[src/rtl/weighted_burst_arbiter.sv]
// Round-robin burst arbiter that moves words from a set of FWFT source FIFOs
// into a single sink FIFO, granting each owner up to MAX_BURST words.
module weighted_burst_arbiter #(
  parameter int unsigned WIDTH   = 6,
  parameter int unsigned DWIDTH  = 32,
  parameter int unsigned BURST_W = 8
) (
  input  logic                      BUS_CLK,
  input  logic                      BUS_RST,
  input  logic [WIDTH-1:0]          ENABLE_MASK,
  input  logic [BURST_W-1:0]        MAX_BURST,
  input  logic [WIDTH-1:0]          WRITE_REQ,
  input  logic [WIDTH-1:0]          HOLD_REQ,
  input  logic [WIDTH*DWIDTH-1:0]   DATA_IN,
  input  logic                      SINK_READY,
  output logic [WIDTH-1:0]          READ_GRANT,
  output logic                      WRITE_OUT,
  output logic [DWIDTH-1:0]         DATA_OUT,
  output logic [WIDTH-1:0]          OWNER
);

  localparam int unsigned IDX_W = (WIDTH > 1) ? $clog2(WIDTH) : 1;
  localparam int unsigned CNT_W = BURST_W + 1;

  typedef enum logic {
    IDLE  = 1'b0,
    BURST = 1'b1
  } state_t;

  state_t             state;
  state_t             state_nxt;
  logic [IDX_W-1:0]   last_owner;
  logic [IDX_W-1:0]   pick;
  logic               found;
  logic [WIDTH-1:0]   cand;
  logic [BURST_W-1:0] burst_cnt;
  logic               owner_req;
  logic               owner_en;
  logic               owner_hold;
  logic               pop;
  logic               limit_hit;

  // Round-robin search starting just after the previous owner.
  always_comb begin
    cand  = WRITE_REQ & ENABLE_MASK;
    found = 1'b0;
    pick  = last_owner;
    for (int unsigned i = 1; i <= WIDTH; i++) begin
      if (!found && cand[(32'(last_owner) + i) % WIDTH]) begin
        found = 1'b1;
        pick  = IDX_W'((32'(last_owner) + i) % WIDTH);
      end
    end
  end

  // last_owner doubles as the owner index while in BURST.
  always_comb begin
    owner_req  = WRITE_REQ[last_owner];
    owner_en   = ENABLE_MASK[last_owner];
    owner_hold = HOLD_REQ[last_owner];
    pop        = (state == BURST) && owner_req && SINK_READY && owner_en && !BUS_RST;
    READ_GRANT = pop ? (WIDTH'(1) << last_owner) : '0;
    limit_hit  = (MAX_BURST != '0) &&
                 ((CNT_W'(burst_cnt) + CNT_W'(pop)) >= CNT_W'(MAX_BURST));
  end

  always_comb begin
    state_nxt = state;
    case (state)
      IDLE: begin
        if (found) state_nxt = BURST;
      end
      BURST: begin
        if (!owner_en || (!owner_hold && (limit_hit || !owner_req))) state_nxt = IDLE;
      end
      default: state_nxt = IDLE;
    endcase
  end

  always_ff @(posedge BUS_CLK) begin
    if (BUS_RST) state <= IDLE;
    else         state <= state_nxt;
  end

  always_ff @(posedge BUS_CLK) begin
    if (BUS_RST) begin
      OWNER      <= '0;
      last_owner <= IDX_W'(WIDTH - 1);
      burst_cnt  <= '0;
      WRITE_OUT  <= 1'b0;
      DATA_OUT   <= '0;
    end else begin
      WRITE_OUT <= pop;
      if (pop) begin
        DATA_OUT <= DATA_IN[32'(last_owner)*DWIDTH +: DWIDTH];
        if (burst_cnt != '1) burst_cnt <= burst_cnt + BURST_W'(1);
      end
      if (state == IDLE && found) begin
        OWNER      <= WIDTH'(1) << pick;
        last_owner <= pick;
        burst_cnt  <= '0;
      end else if (state == BURST && state_nxt == IDLE) begin
        OWNER <= '0;
      end
    end
  end

endmodule

[config.mk]
export PLATFORM = asap7
export DESIGN_NAME = weighted_burst_arbiter
export DESIGN_NICKNAME = d
export VERILOG_FILES = /design/src/rtl/weighted_burst_arbiter.sv
export SDC_FILE = /design/constraint.sdc
export NUM_CORES = 1
export LEC_CHECK = 0
export BUFFER_PORTS_ARGS = -buffer_cell BUFx2_ASAP7_75t_R
export CORE_ASPECT_RATIO = 0.7
export CORE_MARGIN = 2
export CORE_UTILIZATION = 50
export CORNER = TC
export DETAILED_ROUTE_END_ITERATION = 10
export GPL_TIMING_DRIVEN = 0
export PLACE_DENSITY = 0.83
export SYNTH_ARGS = -nofsm -noshare
export SYNTH_HDL_FRONTEND = slang
export SYNTH_SLANG_ARGS = --single-unit
[constraint.sdc]
# times in ps, capacitances in fF
create_clock -name BUS_CLK -period 610 [get_ports BUS_CLK]
set_input_delay 30.5 -clock BUS_CLK [delete_from_list [all_inputs] [get_ports BUS_CLK]]
set_output_delay 30.5 -clock BUS_CLK [all_outputs]
set_load 1 [all_outputs]
==> results.sh, run 1 <==
export IMPL_status="completed"
export IMPL_drv_cap=0
export IMPL_num_nets_final=1225
export IMPL_r2r_slack_ps=127
export IMPL_drive_gt1_frac=0.604
export IMPL_m3WireLength_um=1030
export IMPL_drtIter0Drc=219
export IMPL_die_area_um2=275
export IMPL_dr_total_vias=8154
export IMPL_design_area_um2=101
export IMPL_syn_avg_cell_area_um2=0.108
export IMPL_wire_per_inst_um=2.51
export IMPL_setup_tns_ps=0
export IMPL_hold_viol=0
export IMPL_ys_async_sr_fraction=0
export IMPL_rsz0062_at_grt="no"
export IMPL_ant_nets=0
export IMPL_cts_setup_buffers=0
export IMPL_cp_start_kind="flip-flop"
export IMPL_viasPerCell=7.54
export IMPL_cts_tree="built"
export IMPL_pre_cts_slack_ps=132
export IMPL_crit_path_start="last_owner[0]$_SDFFE_PP1P_"
export IMPL_r2r_start="last_owner[0]$_SDFFE_PP1P_"
export IMPL_holdBufCountCts=1
export IMPL_nFillCells=929
export IMPL_clockBufferDepth=2
export IMPL_crit_arrival_ps=465
export IMPL_ys_seq_area_frac=0.189
export IMPL_row_count=38
export IMPL_die_y_um=14.5
export IMPL_worst_pin_slew_ps=76.6
export IMPL_dp_cells=1072
export IMPL_start_util=0.514
export IMPL_worstPathRequired_ps=580
export IMPL_critical_path_top_delay_family="buffers and inverters"
export IMPL_wl_m4_um=480
export IMPL_syn_num_nets=952
export IMPL_layoutNonFillerInstCount=1081
export IMPL_fin_crit_sh=0.812
export IMPL_cts_root_buf="BUFx4"
export IMPL_finalWirelength_um=2710
export IMPL_grt_max_degree=17
export IMPL_hold_path_startpoint="BUS_RST"
export IMPL_irDropWorstVdd_v=0.00240
export IMPL_worst_slack_ps=115
export IMPL_p_leak_nw=93.8
export IMPL_gp_congestion=0.608
export IMPL_dp_hpwl_um=2290
export IMPL_drc=0
export IMPL_cts_buffers_inserted=5
export IMPL_insertedDiodeCount=0
export IMPL_fp_coreArea_um2=153
export IMPL_gr_total_overflow=0
export IMPL_syn2layout_area_growth_pct=28.6
export IMPL_utilization=0.661
export IMPL_total_power_mw=0.715
export IMPL_hold_class="in2reg"
export IMPL_finalSetupViolCount=0
export IMPL_min_period_ps=495
export IMPL_drt_m2_wl_um=959
export IMPL_grt_util_all_layers=0.113
export IMPL_numPortBuffers=265
export IMPL_ctsResizeCount=0
export IMPL_htree_num_levels=2
export IMPL_power_density_nw_per_um2=7070
export IMPL_first_pass_iters=4
export IMPL_synth_seq_cells=51
export IMPL_yosysUniqueCellTypes=34
export IMPL_final_cell_mix="BUFx2, AND2x2, AO21x1"
export IMPL_synth_area_um2=78.6
export IMPL_hold_ws_ps=13.6
export IMPL_path_buf_inv=5
export IMPL_ios=266
export IMPL_critPathKind="reg2out"
export IMPL_place_area_um2=100
export IMPL_fmax_mhz=2020
export IMPL_final_common_cell="BUFx2"
export IMPL_skew_ps=5.09
export IMPL_max_stage_delay_ps=73
export IMPL_clk_insertion_delay_late_ps=62
export IMPL_cp_common_cell="BUFx2"
export IMPL_path_max_fanout=10
export IMPL_cts_sinks=51
export IMPL_crit_chain="BUFx6f > OA211x2 > OR4x1 > AO221x1 > BUFx2 > BUFx2 > OR4x1 > INVx1 > BUFx2"
export IMPL_ys_warnings_count=1
export IMPL_die_width_um=19.0
export IMPL_slowest_stage="DFFHQNx1"
export IMPL_maxSlewHeadroom=0.761
export IMPL_grt_pass1_vias=7200
export IMPL_slew_viol_final=0
export IMPL_crit_path_end_kind="primary output"
export IMPL_grt_pass1_wl_um=3970
export IMPL_ys_flop_type="DFFHQNx1"
export IMPL_clkSlewWorstSetupHoldPaths_ps=30
export IMPL_synth_cells=731
## logic make-up (layout without fill, tap and decap cells)
kind of cell,after synthesis,in the layout,share of synthesized area
AND/OR/NAND/NOR,260,260,0.297
XOR/XNOR,7,7,0.0143
adder cells (fa/ha/maj),2,2,0.00334
buffers and inverters,124,398,0.0972
AO/OA/AOI/OAI,287,287,0.399
flip-flops,51,51,0.189
## metal layers
metal | GRT usage | vias up | share of wire
M5 | 0.0560 | 2 | 0.089
M4 | 0.0714 | 187 | 0.18
M7 | 0 | - | 0
M1 | - | 3138 | -
M2 | 0.248 | 4087 | 0.35
M3 | 0.184 | 740 | 0.38
M6 | 0 | 0 | 0
## worst min-delay path, cell delays in order
cell and delay [ps]:
BUFx2 16, BUFx2 24, AO21x1 21
## registers in the layout, indices dropped and copies added, names as in the netlist
register    count
burst_cnt       8
state           1
WRITE_OUT       1
DATA_OUT       32
last_owner      3
OWNER           6
## final cells by class
cell class              count  area, µm²  share of cell area
flip-flops and latches     51       14.9               0.147
inverters                  62       2.74              0.0271
plain buffers              62       4.90              0.0484
clock buffers               6      0.714             0.00706
repair buffers            266       19.4               0.192
clock inverters             2      0.175             0.00173
well taps                  76       2.22              0.0219
multi-input cells         556       56.1               0.555
## final timing paths
| check | cells after the start | to |
|---|---|---|
| max | 9 | READ_GRANT[3] |
| min | 3 | last_owner[0]$_SDFFE_PP1P_ |
| max reg2reg | 13 | OWNER[3]$_SDFFE_PP0P_ |
| min reg2reg | 1 | burst_cnt[7]$_SDFFE_PP0P_ |
## Yosys cell counts (2+ instances only)
| cell | count | area (µm²) |
|---|---|---|
| INVx1 | 60 | 2.62 |
| AO21x1 | 118 | 10.3 |
| OR3x1 | 15 | 1.31 |
| OA31x2 | 2 | 0.437 |
| AOI211x1 | 4 | 0.700 |
| OR5x1 | 2 | 0.233 |
| NOR3x1 | 5 | 0.802 |
| AND3x1 | 27 | 2.36 |
| BUFx2 | 56 | 4.08 |
| OR4x1 | 7 | 0.714 |
| XNOR2x2 | 2 | 0.321 |
| NOR2x1 | 18 | 1.57 |
| AND2x2 | 119 | 10.4 |
| OAI21x1 | 9 | 1.05 |
| AND4x1 | 6 | 0.612 |
| OR2x2 | 40 | 3.50 |
| AOI21x1 | 8 | 0.933 |
| XOR2x2 | 5 | 0.802 |
| INVx2 | 2 | 0.117 |
| AO221x1 | 34 | 4.96 |
| MAJx2 | 2 | 0.262 |
| OA21x2 | 41 | 4.18 |
| NAND2x1 | 21 | 1.84 |
| AO32x1 | 9 | 1.05 |
| AOI22x1 | 2 | 0.292 |
| BUFx6f | 5 | 0.729 |
| DFFHQNx1 | 51 | 14.9 |
| OA211x2 | 54 | 6.30 |
| AO211x2 | 2 | 0.467 |
## report_power, final
| group | total [mW] | switching, mW | internal (mW) |
|---|---|---|---|
| Clock | 0.0587 | 0.0351 | 0.0236 |
| Sequential | 0.123 | 0.00523 | 0.118 |
| Combinational | 0.533 | 0.261 | 0.272 |
| Total | 0.715 | 0.301 | 0.414 |
No activity file was read; power rests on OpenSTA's default activity.
==> inputs of run 2 (changes only) <==
Clock period 610 ps to 460 ps, I/O delays scaled along.
==> results.sh, run 2 (same netlist as run 1, synthesis figures left out) <==
export IMPL_maxSlewHeadroom=0.790
export IMPL_insertedDiodeCount=0
export IMPL_grt_pass1_vias=7261
export IMPL_drv_cap=0
export IMPL_worstPathRequired_ps=511
export IMPL_first_pass_iters=4
export IMPL_gr_usage_m2=0.250
export IMPL_cp_start_kind="flip-flop"
export IMPL_dp_cells=1072
export IMPL_cts_root_buf="BUFx4"
export IMPL_crit_path_end_kind="flip-flop"
export IMPL_numPortBuffers=265
export IMPL_grt_m3_usage=0.186
export IMPL_fp_coreArea_um2=153
export IMPL_max_stage_delay_ps=77
export IMPL_critPathKind="reg2reg"
export IMPL_cts_sinks=51
export IMPL_place_area_um2=100
export IMPL_dr_total_vias=8260
export IMPL_worst_slack_ps=-6.45
export IMPL_min_period_ps=466
export IMPL_die_area_um2=275
export IMPL_worst_pin_slew_ps=67.1
export IMPL_grt_max_degree=17
export IMPL_wire_per_inst_um=2.51
export IMPL_status="finished with violations"
export IMPL_htree_num_levels=2
export IMPL_power_density_nw_per_um2=9430
export IMPL_finalWirelength_um=2740
export IMPL_grt_busiest_layer="M2"
export IMPL_gp_congestion=0.608
export IMPL_viasPerCell=7.56
export IMPL_hold_viol=0
export IMPL_grt_util_all_layers=0.113
export IMPL_largest_register_ffs=32
export IMPL_dp_hpwl_um=2290
export IMPL_clkSlewWorstSetupHoldPaths_ps=30
export IMPL_p_leak_nw=96.1
export IMPL_largest_register="DATA_OUT"
export IMPL_grt_pass1_wl_um=4000
export IMPL_irDropWorstVdd_v=0.00324
export IMPL_final_common_cell="BUFx2"
export IMPL_final_cell_mix="BUFx2, AND2x2, AO21x1"
export IMPL_m4_usage=0.0711
export IMPL_drtIter0Drc=195
export IMPL_setup_tns_ps=-35.1
export IMPL_total_power_mw=0.965
export IMPL_slew_viol_final=0
export IMPL_start_util=0.514
export IMPL_fmax_mhz=2140
export IMPL_fin_crit_sh=1.01
export IMPL_clk_insertion_delay_late_ps=62
export IMPL_clockBufferDepth=2
export IMPL_row_count=38
export IMPL_crit_arrival_ps=517
export IMPL_syn2layout_area_growth_pct=30.2
export IMPL_num_nets_final=1236
export IMPL_path_max_fanout=7
export IMPL_drc=0
export IMPL_skew_ps=4.97
export IMPL_layoutNonFillerInstCount=1092
export IMPL_crit_chain="INVx2 > BUFx6f > OA211x2 > OR3x1 > AO221x2 > BUFx6f > BUFx4f > OA31x2 > OA21x2 > OA211x2 > AO211x2 > AOI21x1 > AO21x2 > AO32x1"
export IMPL_die_y_um=14.5
export IMPL_gr_total_overflow=0
export IMPL_ant_nets=0
export IMPL_cts_tree="built"
export IMPL_r2r_slack_ps=-6
export IMPL_drive_gt1_frac=0.614
export IMPL_slowest_stage="DFFHQNx1"
export IMPL_largestRegisters="DATA_OUT: 32 flops, burst_cnt: 8 flops, OWNER: 6 flops"
export IMPL_cts_buffers_inserted=5
export IMPL_ios=266
export IMPL_violations="negative setup slack"
export IMPL_hold_class="in2reg"
export IMPL_design_area_um2=102
export IMPL_hold_ws_ps=5.84
export IMPL_rsz0062_at_grt="yes"
export IMPL_finalSetupViolCount=7
export IMPL_die_width_um=19.0
export IMPL_nFillCells=921
==> run 2: cell count changes in the layout (fill, tap and decap cells not counted), moves of 2 or more <==
| cell | delta |
|---|---|
| BUFx3 | +10 |
| AO21x1 | -3 |
| AO21x2 | +3 |
| BUFx4f | +2 |
==> run 2: report_power, final <==
group / total, mW / switching (mW) / internal, mW
combinational: 0.723 / 0.352 / 0.372
sequential: 0.164 / 0.00710 / 0.157
clock: 0.0774 / 0.0461 / 0.0313
==> run 2: final cells by class <==
type	count	area, µm²	share of cell area
multi-input cells	556	56.3	0.550
repair buffers	277	20.4	0.199
flip-flops and latches	51	14.9	0.145
plain buffers	62	4.97	0.0486
inverters	62	2.76	0.0269
well taps	76	2.22	0.0217
clock buffers	6	0.714	0.00698
clock inverters	2	0.175	0.00171
==> run 2: worst paths after layout <==
path	depth (start not counted)	start	to
max	14	last_owner[0]$_SDFFE_PP1P_	OWNER[3]$_SDFFE_PP0P_
min	3	BUS_RST	last_owner[0]$_SDFFE_PP1P_
max reg2reg	14	last_owner[0]$_SDFFE_PP1P_	OWNER[3]$_SDFFE_PP0P_
min reg2reg	1	burst_cnt[7]$_SDFFE_PP0P_	burst_cnt[7]$_SDFFE_PP0P_
==> run 2: what timing repair did <==
item	in CTS	in global routing
resized for setup	7	5
hold buffers	1	0
endpoints found under the hold margin	5	0
cloned	1	1
setup endpoints to repair	11	12
setup buffers	5	4
pin swaps	4	14
==> run 2: stage by stage <==
stage,utilization,setup slack (ps)
global route,0.669,-12.6
CTS,0.665,-0.975
floorplan,-,14.4
finish,0.669,-6.45
detailed placement,0.655,-18.1
global placement,0.655,-17.8
==> run 2: routing by layer <==
layer | routed length (µm) | up-vias
M2 | 967 | 4121
M4 | 488 | 191
M6 | 0 | 0
M1 | - | 3160
M5 | 237 | 2
M3 | 1050 | 786
M7 | 0 | -
==> run 2: worst max-delay path, delay by kind of cell (launching register included) <==
family,cells,cell delay [ps]
compound gates,9,255
buf+inv,4,84
flops,1,77
simple gates,1,36
==> inputs of run 3 (changes only) <==
--- a/config.mk
+++ b/config.mk
@@ -9,9 +9,9 @@
 export CORE_ASPECT_RATIO = 0.7
 export CORE_MARGIN = 2
-export CORE_UTILIZATION = 50
+export CORE_UTILIZATION = 40
 export CORNER = TC
 export DETAILED_ROUTE_END_ITERATION = 10
 export GPL_TIMING_DRIVEN = 0
-export PLACE_DENSITY = 0.83
+export PLACE_DENSITY = 0.69
 export SYNTH_ARGS = -nofsm -noshare
 export SYNTH_HDL_FRONTEND = slang
==> constraint.sdc (replaced) <==
# times in ps, capacitances in fF
create_clock -name BUS_CLK -period 460 [get_ports BUS_CLK]
set_input_delay 138 -clock BUS_CLK [delete_from_list [all_inputs] [get_ports BUS_CLK]]
set_output_delay 138 -clock BUS_CLK [all_outputs]
set_load 1 [all_outputs]
==> results.sh, run 3 (same netlist as run 1, synthesis figures left out) <==
export IMPL_drive_gt1_frac=0.621
export IMPL_pre_cts_slack_ps=-91.8
export IMPL_min_period_ps=526
export IMPL_finalWirelength_um=2900
export IMPL_grt_pass1_vias=7260
export IMPL_grt_util_all_layers=0.102
export IMPL_row_count=42
export IMPL_grt_max_degree=17
export IMPL_largest_register_ffs=32
export IMPL_crit_path_start="ENABLE_MASK[0]"
export IMPL_status="finished with violations"
export IMPL_layoutNonFillerInstCount=1108
export IMPL_cts_buffers_inserted=5
export IMPL_power_density_nw_per_um2=9400
export IMPL_ant_nets=0
export IMPL_hold_class="reg2reg"
export IMPL_drt_m2_wl_um=1130
export IMPL_cp_start_kind="input pin"
export IMPL_grt_pass1_wl_um=4230
export IMPL_setup_tns_ps=-557
export IMPL_holdBufCountCts=0
export IMPL_numPortBuffers=265
export IMPL_reg2reg_depth=15
export IMPL_dr_total_vias=8185
export IMPL_skew_ps=4.45
export IMPL_hold_viol=0
export IMPL_drv_cap=0
export IMPL_wire_per_inst_um=2.62
export IMPL_finalSetupViolCount=13
export IMPL_clkSlewWorstSetupHoldPaths_ps=32
export IMPL_syn2layout_area_growth_pct=32.7
export IMPL_place_area_um2=101
export IMPL_r2r_end="OWNER[1]$_SDFFE_PP0P_"
export IMPL_hold_end="burst_cnt[7]$_SDFFE_PP0P_"
export IMPL_viasPerCell=7.39
export IMPL_clockBufferDepth=2
export IMPL_num_nets_final=1244
export IMPL_first_pass_iters=5
export IMPL_clk_insertion_delay_late_ps=61
export IMPL_crit_arrival_ps=388
export IMPL_fin_crit_sh=1.14
export IMPL_hold_ws_ps=59.7
export IMPL_r2r_slack_ps=-33
export IMPL_wl_m4_um=477
export IMPL_worstPathRequired_ps=322
export IMPL_r2r_start="last_owner[1]$_SDFFE_PP0P_"
export IMPL_worst_slack_ps=-66.1
export IMPL_gr_total_overflow=0
export IMPL_drtIter0Drc=258
export IMPL_largest_register="DATA_OUT"
export IMPL_final_cell_mix="BUFx2, AND2x2, AO21x1"
export IMPL_die_y_um=15.7
export IMPL_path_max_fanout=5
export IMPL_start_util=0.416
export IMPL_rsz0062_at_grt="yes"
export IMPL_largestRegisters="DATA_OUT: 32 flops, burst_cnt: 8 flops, OWNER: 6 flops"
export IMPL_irDropWorstVdd_v=0.00369
export IMPL_final_common_cell="BUFx2"
export IMPL_gp_congestion=0.588
export IMPL_drc=0
export IMPL_die_area_um2=327
export IMPL_ios=266
export IMPL_slew_viol_final=0
export IMPL_m3WireLength_um=1040
export IMPL_cts_tree="built"
export IMPL_dp_cells=1080
export IMPL_p_leak_nw=101
export IMPL_crit_path_end_kind="primary output"
export IMPL_worst_pin_slew_ps=71.9
export IMPL_critPathKind="in2out"
export IMPL_design_area_um2=104
export IMPL_fmax_mhz=1900
export IMPL_hold_path_startpoint="burst_cnt[7]$_SDFFE_PP0P_"
export IMPL_fp_coreArea_um2=189
export IMPL_cts_sinks=51
export IMPL_violations="negative setup slack"
export IMPL_cts_root_buf="BUFx4"
export IMPL_htree_num_levels=2
export IMPL_dp_hpwl_um=2400
export IMPL_min_path_cells=1
export IMPL_maxSlewHeadroom=0.775
export IMPL_die_width_um=20.8
export IMPL_insertedDiodeCount=0
-- run 3: how the worst max path moves through the flow --
stage / endpoint / slack [ps] / depth (start not counted)
global route: READ_GRANT[3] / -78 / 9
detailed placement: READ_GRANT[1] / -92 / 9
global placement: READ_GRANT[2] / -92 / 9
CTS: READ_GRANT[3] / -68 / 9
floorplan: READ_GRANT[3] / -29 / 8
finish: READ_GRANT[1] / -66 / 10
-- run 3: where the power goes --
| group | internal [mW] | leakage, nW | total [mW] | switching (mW) |
|---|---|---|---|---|
| registers | 0.157 | 11.2 | 0.164 | 0.00704 |
| logic | 0.386 | 88.8 | 0.743 | 0.358 |
| clock network | 0.0263 | 0.964 | 0.0736 | 0.0473 |
-- run 3: critical path, cell delays in order --
cell and delay, ps:
BUFx3 16, NAND2x1 8, OA211x2 37, OR4x1 40, AO221x2 45, BUFx6f 22, INVx4 8, BUFx6f 18
AND4x1 32, BUFx3 19
-- run 3: repair_timing --
item	4_1_cts	5_1_grt
pin swaps	4	9
setup endpoints to repair	12	22
gates cloned	1	0
gates resized for setup	15	10
setup buffers	10	10
-- run 3: final cells by class --
type / instances / area (µm²)
Sequential cell: 51 / 14.9
Timing Repair Buffer: 285 / 21.4
Fill cell: 1152 / 84.9
Clock buffer: 6 / 0.627
Buffer: 62 / 5.54
Inverter: 62 / 2.80
Clock inverter: 2 / 0.190
Multi-Input combinational cell: 556 / 56.4
Tap cell: 84 / 2.45
-- run 3: per-layer routing --
| layer | vias up | track usage |
|---|---|---|
| M7 | - | 0 |
| M1 | 3176 | - |
| M5 | 4 | 0.0467 |
| M6 | 0 | 0 |
| M3 | 710 | 0.159 |
| M2 | 4118 | 0.237 |
| M4 | 177 | 0.0653 |
-- run 3: stage by stage --
stage          utilization  total power [mW]
2_1_floorplan            -             0.758
3_3_place_gp         0.533             0.880
3_5_place_dp         0.533             0.881
4_1_cts              0.544             0.963
5_1_grt              0.551              1.02
6_report             0.551             0.981
